<file path="config.mk">
export PLATFORM = ihp-sg13g2
export DESIGN_NAME = utf8_stream_decoder
export DESIGN_NICKNAME = d
export VERILOG_FILES = /design/src/rtl/utf8_pkg.sv /design/src/rtl/utf8_out_fifo.sv /design/src/rtl/utf8_stream_decoder.sv
export SDC_FILE = /design/constraint.sdc
export NUM_CORES = 1
export LEC_CHECK = 0
export BUFFER_PORTS_ARGS = -buffer_cell sg13g2_buf_4
export CAP_MARGIN = 20
export CORE_AREA = 17 17 196 199
export DETAILED_ROUTE_END_ITERATION = 8
export DIE_AREA = 0 0 213 216
export REMOVE_ABC_BUFFERS = 1
export SYNTH_ARGS = -nofsm -noshare
export SYNTH_HDL_FRONTEND = slang
export SYNTH_SLANG_ARGS = --single-unit
</file>
<file path="constraint.sdc">
create_clock -name clk -period 1.8 [get_ports clk]
set_input_delay 0.18 -clock clk [delete_from_list [all_inputs] [get_ports clk]]
set_output_delay 0.18 -clock clk [all_outputs]
set_load 0.02 [all_outputs]
</file>
<file path="src/rtl/utf8_pkg.sv">
// Shared types and byte-classification helpers for the UTF-8 stream decoder.
package utf8_pkg;

  typedef enum logic [1:0] {
    ST_IDLE   = 2'd0,
    ST_CONT   = 2'd1,
    ST_REPLAY = 2'd2
  } dec_state_e;

  localparam logic [20:0] UTF8_REPLACEMENT_CP = 21'h0FFFD;

  typedef struct packed {
    logic [20:0] cp;
    logic        err;
    logic [2:0]  len;
  } fifo_entry_t;

  // Returns {invalid, need}: need is the number of continuation bytes expected.
  function automatic logic [2:0] lead_class(input logic [7:0] b);
    logic [2:0] r;
    if (b <= 8'h7F)                     r = 3'b000;
    else if (b >= 8'hC2 && b <= 8'hDF)  r = 3'b001;
    else if (b >= 8'hE0 && b <= 8'hEF)  r = 3'b010;
    else if (b >= 8'hF0 && b <= 8'hF4)  r = 3'b011;
    else                                r = 3'b100;
    return r;
  endfunction

  // Returns {lo, hi} bounds for the first continuation after a given lead byte.
  function automatic logic [15:0] first_cont_range(input logic [7:0] lead);
    logic [15:0] r;
    case (lead)
      8'hE0:   r = {8'hA0, 8'hBF};
      8'hED:   r = {8'h80, 8'h9F};
      8'hF0:   r = {8'h90, 8'hBF};
      8'hF4:   r = {8'h80, 8'h8F};
      default: r = {8'h80, 8'hBF};
    endcase
    return r;
  endfunction

endpackage

</file>
<file path="src/rtl/utf8_out_fifo.sv">
// Two-entry output FIFO for decoded tokens; a full FIFO accepts a push when it is popped in the same cycle.
module utf8_out_fifo import utf8_pkg::*; (
  input  logic        clk,
  input  logic        rst,
  input  fifo_entry_t wr_data,
  input  logic        wr_valid,
  output logic        wr_ready,
  output fifo_entry_t rd_data,
  output logic        rd_valid,
  input  logic        rd_ready,
  output logic [1:0]  count
);

  fifo_entry_t mem [2];
  logic        wr_ptr;
  logic        rd_ptr;
  logic        do_wr;
  logic        do_rd;

  assign rd_valid = (count != 2'd0);
  assign wr_ready = (count != 2'd2) || rd_ready;
  assign do_wr    = wr_valid && wr_ready;
  assign do_rd    = rd_valid && rd_ready;
  // Head reads as zero when empty so the visible outputs are clean after reset.
  assign rd_data  = rd_valid ? mem[rd_ptr] : '0;

  always_ff @(posedge clk) begin
    if (rst) begin
      count  <= 2'd0;
      wr_ptr <= 1'b0;
      rd_ptr <= 1'b0;
    end else begin
      if (do_wr) wr_ptr <= ~wr_ptr;
      if (do_rd) rd_ptr <= ~rd_ptr;
      count <= count + {1'b0, do_wr} - {1'b0, do_rd};
    end
  end

  always_ff @(posedge clk) begin
    if (do_wr) mem[wr_ptr] <= wr_data;
  end

endmodule

</file>
<file path="src/rtl/utf8_stream_decoder.sv">
// Byte-serial UTF-8 decoder with maximal-subpart error tokens and a 2-entry output FIFO.
// Optional feature: define UTF8_DEC_ERRCNT_EN to build the saturating error counter.
module utf8_stream_decoder import utf8_pkg::*; (
  input  logic        clk,
  input  logic        rst,
  input  logic [7:0]  in_byte,
  input  logic        in_valid,
  output logic        in_ready,
  input  logic        flush,
  output logic [20:0] out_cp,
  output logic        out_err,
  output logic [2:0]  out_len,
  output logic        out_valid,
  input  logic        out_ready,
  output logic        busy,
  output logic [7:0]  err_count
);

  dec_state_e  state, state_nx;
  logic [1:0]  need, need_nx;
  logic [1:0]  got, got_nx;
  logic [20:0] acc, acc_nx;
  logic [7:0]  lead, lead_nx;
  logic [7:0]  hold, hold_nx;
  logic        flush_pend;
  logic        pend_eff;
  logic        flush_go;
  logic        take;
  logic        can_push;
  logic        push;
  fifo_entry_t push_data;
  fifo_entry_t head;
  logic [1:0]  fifo_count;
  logic [7:0]  cls_byte;
  logic [2:0]  cls;
  logic [15:0] rng;
  logic        cont_ok;

  // A flush pulse blocks input in the cycle it arrives, before it is registered.
  assign pend_eff = flush_pend || flush;
  assign in_ready = !rst && (state != ST_REPLAY) && !pend_eff && (fifo_count != 2'd2);
  assign take     = in_valid && in_ready;
  assign flush_go = pend_eff && can_push;

  assign cls_byte = (state == ST_REPLAY) ? hold : in_byte;
  assign cls      = lead_class(cls_byte);
  assign rng      = first_cont_range(lead);
  assign cont_ok  = (got == 2'd1) ? (in_byte >= rng[15:8] && in_byte <= rng[7:0])
                                  : (in_byte[7:6] == 2'b10);

  always_comb begin
    state_nx  = state;
    need_nx   = need;
    got_nx    = got;
    acc_nx    = acc;
    lead_nx   = lead;
    hold_nx   = hold;
    push      = 1'b0;
    push_data = '0;
    if (flush_go && state == ST_CONT) begin
      push           = 1'b1;
      push_data.cp   = UTF8_REPLACEMENT_CP;
      push_data.err  = 1'b1;
      push_data.len  = {1'b0, got};
      state_nx       = ST_IDLE;
    end else begin
      case (state)
        ST_CONT: begin
          if (take) begin
            if (cont_ok) begin
              acc_nx  = {acc[14:0], in_byte[5:0]};
              got_nx  = got + 2'd1;
              need_nx = need - 2'd1;
              if (need == 2'd1) begin
                push          = 1'b1;
                push_data.cp  = acc_nx;
                push_data.len = {1'b0, got} + 3'd1;
                state_nx      = ST_IDLE;
              end
            end else begin
              // Offending byte is kept and re-classified as a fresh lead next cycle.
              push          = 1'b1;
              push_data.cp  = UTF8_REPLACEMENT_CP;
              push_data.err = 1'b1;
              push_data.len = {1'b0, got};
              hold_nx       = in_byte;
              state_nx      = ST_REPLAY;
            end
          end
        end
        default: begin
          if ((state == ST_IDLE && take) || (state == ST_REPLAY && can_push)) begin
            state_nx = ST_IDLE;
            if (cls[2]) begin
              push          = 1'b1;
              push_data.cp  = UTF8_REPLACEMENT_CP;
              push_data.err = 1'b1;
              push_data.len = 3'd1;
            end else if (cls[1:0] == 2'd0) begin
              push          = 1'b1;
              push_data.cp  = {14'd0, cls_byte[6:0]};
              push_data.len = 3'd1;
            end else begin
              state_nx = ST_CONT;
              need_nx  = cls[1:0];
              got_nx   = 2'd1;
              lead_nx  = cls_byte;
              acc_nx   = (cls[1:0] == 2'd1) ? {16'd0, cls_byte[4:0]} :
                         (cls[1:0] == 2'd2) ? {17'd0, cls_byte[3:0]} :
                                              {18'd0, cls_byte[2:0]};
            end
          end
        end
      endcase
    end
  end

  always_ff @(posedge clk) begin
    if (rst) begin
      state      <= ST_IDLE;
      flush_pend <= 1'b0;
    end else begin
      state      <= state_nx;
      flush_pend <= pend_eff && !flush_go;
    end
  end

  always_ff @(posedge clk) begin
    need <= need_nx;
    got  <= got_nx;
    acc  <= acc_nx;
    lead <= lead_nx;
    hold <= hold_nx;
  end

  utf8_out_fifo u_fifo (
    .clk      (clk),
    .rst      (rst),
    .wr_data  (push_data),
    .wr_valid (push),
    .wr_ready (can_push),
    .rd_data  (head),
    .rd_valid (out_valid),
    .rd_ready (out_ready),
    .count    (fifo_count)
  );

  assign out_cp  = head.cp;
  assign out_err = head.err;
  assign out_len = head.len;
  assign busy    = (state == ST_CONT);

`ifdef UTF8_DEC_ERRCNT_EN
  function automatic logic [7:0] sat_inc8(input logic [7:0] v);
    return (v == 8'hFF) ? v : v + 8'd1;
  endfunction

  logic [7:0] err_cnt_q;

  always_ff @(posedge clk) begin
    if (rst) begin
      err_cnt_q <= 8'd0;
    end else if (push && push_data.err) begin
      err_cnt_q <= sat_inc8(err_cnt_q);
    end
  end

  assign err_count = err_cnt_q;
`else
  assign err_count = 8'd0;
`endif

endmodule
</file>
==> results.sh, run 1 <==
export IMPL_chipHeight_microns=216
export IMPL_grt_pass1_vias=4094
export IMPL_antenna_found_initial=0
export IMPL_cts_root_buf="buf_8"
export IMPL_fanout_violations=1
export IMPL_grt_max_degree=17
export IMPL_crit_chain="nor2b_2 > buf_8 > mux2_2 > nand3_1 > a221oi_1 > buf_2 > nor2_2 > nor2_2 > buf_8 > mux2_1"
export IMPL_ctsHoldBuffers=0
export IMPL_fin_crit_ns=1.76
export IMPL_finalHoldViolCount=0
export IMPL_wirelength_metal2_microns=9370
export IMPL_ant_nets=0
export IMPL_grt_ovfl_total=0
export IMPL_cts_sinks=93
export IMPL_place_hpwl_microns=13400
export IMPL_fmax_mhz=569
export IMPL_min_delay_start="in_byte[6]"
export IMPL_htree_levels=4
export IMPL_taps=0
export IMPL_std_cell_rows=47
export IMPL_synth_cells=537
export IMPL_startpoint="state[1]"
export IMPL_dp_cells=690
export IMPL_fin_area_sq_mm=0.0116
export IMPL_clock_path_buffers=2
export IMPL_grt_pass1_wl_microns=26400
export IMPL_layout_drive_gt1_share_pct=15.1
export IMPL_drt_initial_drc_count=173
export IMPL_synth_ff_type="dfrbpq_1"
export IMPL_tightest_slew_ns=0.387
export IMPL_ys_ff_latch=93
export IMPL_wl_metal3_microns=7410
export IMPL_yosysUniqueCellTypes=35
export IMPL_max_slew_margin_pct=84.6
export IMPL_fin_cells=729
export IMPL_synth_cell_area_sq_mm=0.00912
export IMPL_antenna_cells=0
export IMPL_p_clk_share_pct=35.5
export IMPL_grt_setup_unrepaired="yes"
export IMPL_portBuffers=40
export IMPL_wl_metal4_microns=284
export IMPL_p_leak_uw=1.32
export IMPL_final_nets=741
export IMPL_pwr_share_comb_pct=8.1
export IMPL_top_layer_used="Metal4"
export IMPL_power_frac_seq_pct=56.4
export IMPL_critPathSlowestCell="a221oi_1"
export IMPL_finClkSkew_ns=0.0158
export IMPL_ios=49
export IMPL_clkLatencyLatePin_ns=0.30
export IMPL_via_per_inst=5.34
export IMPL_status="finished, violations left"
export IMPL_dpl_cell_area_sq_mm=0.0105
export IMPL_die_x_microns=213
export IMPL_grt_util_all_layers_pct=5.01
export IMPL_worst_slack_ns=0.0436
export IMPL_post_route_period_util_pct=97.6
export IMPL_switching_share_pct=16.7
export IMPL_start_util_pct=28.8
export IMPL_crit_fanout=8
export IMPL_powerDensity_mw_per_mm2=473
export IMPL_max_stage_delay_ns=0.24
export IMPL_wl_microns=17100
export IMPL_fin_util_pct=36.7
export IMPL_wire_per_inst_microns=23.4
export IMPL_vias=3894
export IMPL_dieArea_sq_mm=0.0460
export IMPL_drcViolationCount=0
export IMPL_cap_violations=0
export IMPL_syn_area_per_cell_sq_um=17.0
export IMPL_worstHoldPathType="input port to register"
export IMPL_start_kind="register"
export IMPL_yosys_warnings=1
export IMPL_setup_violations=0
export IMPL_cts_buffers=17
export IMPL_vdd_drop_max_mv=7.64
export IMPL_final_cell_mix="93 x tiehi, 92 x dfrbpq_1, 66 x nand2_1"
export IMPL_gp_congestion=0.473
export IMPL_cp_arrival_ns=1.93
export IMPL_final_common_cell="tiehi"
export IMPL_end_kind="register"
export IMPL_r2r_start="state[1]"
export IMPL_cp_required_ns=1.97
export IMPL_path_class="register to register"
export IMPL_seq_area_frac_synth_pct=49.9
export IMPL_post_place_ws_ns=-0.0373
export IMPL_core_sq_mm=0.0317
export IMPL_cts_tree="done"
export IMPL_violations="fanout limit"
export IMPL_p_sw_uw=917
export IMPL_dr_pass1_iters=4
export IMPL_report_final_slew_viol_count=0
export IMPL_intPower_uw=4580
export IMPL_clk_pin_slew_worst_paths_ns=0.03
export IMPL_total_power_uw=5500
export IMPL_area_delta_synth_final_pct=27.4
## flip-flops by register name (all words and copies together), names as in the netlist, named ones only
name	cells
hold	8
flush_pend	1
u_fifo.mem	50
state	2
lead	8
got	2
u_fifo.wr_ptr	1
acc	15
u_fifo.rd_ptr	1
need	2
u_fifo.count	2
## Yosys cell counts (9+ instances only)
library cell	number	area, sq um
inv_1	21	114
nand3_1	11	99.8
nand2_1	76	552
o21ai_1	50	454
nor2_1	20	145
dfrbpq_1	93	4560
a21oi_1	44	399
buf_1	30	218
mux2_1	60	1090
nand2b_1	38	345
nor3_1	9	81.6
## critical path: cells and delay by family, from the launching register on
kind                   cells  cell delay, ns
buffers and inverters      3            0.42
muxes                      2            0.28
AOI/OAI and AO/OA          1            0.24
and+or+nand+nor            4            0.49
DFF                        1            0.18
## metrics by stage
step	hold slack [ns]	TNS, ns
finish	0.0849	0
CTS	0.0638	0
floorplan	0.233	-24.14
detailed placement	0.277	-0.193
global route	0.0502	-3.91
global placement	0.274	0
## worst paths after layout
path                           end  slack [ns]  cells after the start
hold / removal             hold[6]        0.08                      2
setup / recovery  u_fifo.mem[0][5]        0.04                     10
hold reg to reg            lead[7]        0.28                      1
setup reg to reg  u_fifo.mem[0][5]        0.04                     10
## cell families (layout without fill, tap and decap cells)
group	count (synthesis)	count (layout)	share of synthesized area (%)
AOI/OAI and AO/OA	117	117	12.5
xor gates and xnor gates	3	3	0.477
buffers and inverters	69	162	6.72
DFF	93	93	49.9
muxes	62	62	12.4
other	2	101	0.159
and+or+nand+nor	191	191	17.8
## cell type report
class | count | area, sq um
multi-input cells | 373 | 3990
clock buffers | 17 | 749
clock inverters | 3 | 16.3
fillers | 2016 | 20100
tie cells | 101 | 733
flip-flops and latches | 93 | 4560
inverters | 21 | 114
repair buffers | 121 | 1460
## per-layer routing
| metal | vias to the layer above | global-route usage, % |
|---|---|---|
| Metal4 | 0 | 0 |
| Metal2 | 1662 | 12.3 |
| Metal1 | 2182 | - |
| Metal5 | - | 0 |
| Metal3 | 50 | 8.11 |
## what timing repair did
item,in CTS,in global routing
resized for setup,3,33
cloned,0,0
setup buffers,1,20
pin swaps,1,12
endpoints found under the setup margin,20,73
## power groups by stage
stage / Combinational, uW / Sequential (uW) / Clock [uW]
after detailed placement: 425 / 3130 / 0
after global placement: 421 / 3130 / 0
final: 445 / 3100 / 1950
after CTS: 427 / 3100 / 1990
after global routing: 494 / 3120 / 2070
after floorplan: 276 / 3110 / 0
Note: power is estimated with default switching activity, not from simulation.
==> inputs of run 2 (changes only) <==
- ABC_AREA: not set -> 1
- CORE_AREA: 17 17 196 199 -> 17 17 149 152
- DIE_AREA: 0 0 213 216 -> 0 0 166 169
- PLACE_DENSITY: not set -> 0.75
==> results.sh, run 2 <==
export IMPL_cp_depth=13
export IMPL_total_power_uw=4670
export IMPL_finClkSkew_ns=0.00546
export IMPL_worst_hold_slack_ns=0.0449
export IMPL_die_x_microns=166
export IMPL_largest_reg_flops=50
export IMPL_via_per_inst=5.34
export IMPL_core_sq_mm=0.0174
export IMPL_chipHeight_microns=169
export IMPL_cts_sinks=93
export IMPL_fanout_violations=1
export IMPL_grt_pass1_wl_microns=27200
export IMPL_min_to="acc[5]"
export IMPL_cp_num_buf_inv=4
export IMPL_gp_congestion=0.483
export IMPL_cts_tree="done"
export IMPL_portBuffers=40
export IMPL_synth_ff_type="dfrbpq_1"
export IMPL_post_route_period_util_pct=92.9
export IMPL_ff2ff_path_depth=13
export IMPL_use_metal4_pct=0.0495
export IMPL_cp_top_family="simple AND/OR/NAND/NOR gates"
export IMPL_place_hpwl_microns=13100
export IMPL_crit_fanout=8
export IMPL_fin_crit_ns=1.67
export IMPL_start_util_pct=53.8
export IMPL_wire_per_inst_microns=20.0
export IMPL_cp_arrival_ns=1.87
export IMPL_grt_pass1_vias=4535
export IMPL_timing_rr_end="lead[5]"
export IMPL_synthTopCellsByArea="dfrbpq_1 49%, nand2_1 17%, o21ai_1 8.3%"
export IMPL_min_path_cells=3
export IMPL_grt_max_degree=17
export IMPL_ant_nets=0
export IMPL_reg_largest_list="u_fifo.mem x50, acc x15"
export IMPL_drt_initial_drc_count=223
export IMPL_end_kind="register"
export IMPL_setup_violations=0
export IMPL_synth_commonest_cells="213 x nand2_1, 93 x dfrbpq_1, 86 x o21ai_1"
export IMPL_vias=4407
export IMPL_fmax_mhz=598
export IMPL_area_delta_synth_final_pct=16.9
export IMPL_violations="fanout limit"
export IMPL_dieArea_sq_mm=0.0281
export IMPL_synth_cells=649
export IMPL_p_leak_uw=0.452
export IMPL_clkLatencyLatePin_ns=0.34
export IMPL_max_slew_margin_pct=90.5
export IMPL_metal3_usage_pct=12.7
export IMPL_grt_util_all_layers_pct=8.28
export IMPL_crit_chain="inv_4 > nand2_2 > buf_4 > nand2_1 > nand2_2 > nand3_1 > nor2b_1 > nand2_2 > nand3_1 > buf_2 > nand3_1 > buf_2 > o21ai_1"
export IMPL_dr_pass1_iters=4
export IMPL_max_stage_delay_ns=0.22
export IMPL_antenna_found_initial=0
export IMPL_grt_busiest_layer="Metal2"
export IMPL_r2r_start="state[0]"
export IMPL_final_common_cell="nand2_1"
export IMPL_finalHoldViolCount=0
export IMPL_post_place_ws_ns=-0.0182
export IMPL_clk_pin_slew_worst_paths_ns=0.04
export IMPL_yosys_warnings=1
export IMPL_synth_top_area_cell="dfrbpq_1"
export IMPL_ios=49
export IMPL_tightest_slew_ns=0.239
export IMPL_grt_setup_unrepaired="no"
export IMPL_synth_top_cell_area_share_pct=48.7
export IMPL_wl_microns=16500
export IMPL_fin_area_sq_mm=0.0109
export IMPL_synthMostInstantiatedCell="nand2_1"
export IMPL_worstHoldPathType="input port to register"
export IMPL_path_class="register to register"
export IMPL_grt_ovfl_total=0
export IMPL_min_delay_start="in_byte[5]"
export IMPL_fin_util_pct=62.9
export IMPL_clock_path_buffers=2
export IMPL_worst_slack_ns=0.128
export IMPL_critPathSlowestCell="dfrbpq_2"
export IMPL_drcViolationCount=0
export IMPL_layout_drive_gt1_share_pct=15.5
export IMPL_fillerInstances=947
export IMPL_std_cell_rows=35
export IMPL_start_kind="register"
export IMPL_vdd_drop_max_mv=5.93
export IMPL_final_nets=838
export IMPL_synth_cell_area_sq_mm=0.00936
export IMPL_taps=0
export IMPL_largest_register="u_fifo.mem"
export IMPL_report_final_slew_viol_count=0
export IMPL_final_cell_mix="211 x nand2_1, 93 x tiehi, 90 x dfrbpq_1"
export IMPL_cts_root_buf="buf_4"
export IMPL_cp_required_ns=2.00
export IMPL_status="finished, violations left"
export IMPL_use_metal2_pct=21.6
export IMPL_dpl_cell_area_sq_mm=0.0104
export IMPL_syn_area_per_cell_sq_um=14.4
export IMPL_cap_violations=0
export IMPL_multiInputGateArea_sq_mm=0.00377
export IMPL_seq_area_sq_mm=0.00456
export IMPL_yosysUniqueCellTypes=30
export IMPL_ys_ff_latch=93
export IMPL_powerDensity_mw_per_mm2=427
export IMPL_seq_area_frac_synth_pct=48.7
export IMPL_ff2ff_setup_slack_ns=0.13
export IMPL_cts_buffers=17
export IMPL_htree_levels=4
export IMPL_antenna_cells=0
-- run 2: worst register-to-register path: cells and delay by family (launching register included) --
kind | cells | stage delay [ns]
compound gates | 1 | 0.11
flops | 1 | 0.22
buf+inv | 4 | 0.45
simple gates | 8 | 0.76
-- run 2: logic make-up (layout without fill, tap and decap cells) --
group	count (synthesis)	in the layout	share of synthesized area [%]
compound gates	128	128	12.5
xor+xnor	4	4	0.620
buf+inv	105	183	11.0
flops	93	93	48.7
mux	1	1	0.194
other cells	2	101	0.155
simple gates	316	316	26.8
-- run 2: timing repair --
| action | in CTS | in global routing |
|---|---|---|
| hold endpoints to repair | 2 | 0 |
| resized for setup | 0 | 12 |
| hold buffers | 1 | 0 |
| endpoints found under the setup margin | 17 | 68 |
| setup buffers | 1 | 5 |
| pin swaps | 1 | 1 |
-- run 2: metrics by stage --
step           TNS [ns]  cells
5_1_grt               0    826
3_5_place_dp    -0.0390    799
2_1_floorplan    -35.04    705
6_report              0    826
3_3_place_gp          0    799
4_1_cts               0    821
-- run 2: worst max path at each step --
| stage | start | slack, ns | to |
|---|---|---|---|
| after CTS | state[1] | 0.03 | lead[5] |
| after global placement | state[1] | 0.07 | acc[10] |
| after detailed placement | state[1] | -0.02 | acc[11] |
| after global routing | state[1] | 0.001 | u_fifo.mem[0][7] |
| final | state[0] | 0.13 | lead[5] |
| after floorplan | state[0] | -0.53 | u_fifo.mem[1][13] |
-- run 2: metal layers --
metal,vias to the layer above,wire length (microns)
Metal1,2356,-
Metal2,1961,8830
Metal3,90,7200
Metal4,0,514
Metal5,-,0
-- run 2: power by group --
group          internal (uW)  switching [uW]  total (uW)
Clock                    675             516        1190
Sequential              3040            80.7        3120
Combinational            139             218         357
-- run 2: layout make-up --
type | count | share of cell area (%)
clock inverter | 3 | 0.149
timing repair buffer | 101 | 10.0
sequential | 93 | 41.7
tie | 101 | 6.70
multi-input combinational | 449 | 34.4
inverter | 62 | 3.42
clock buffer | 17 | 3.58
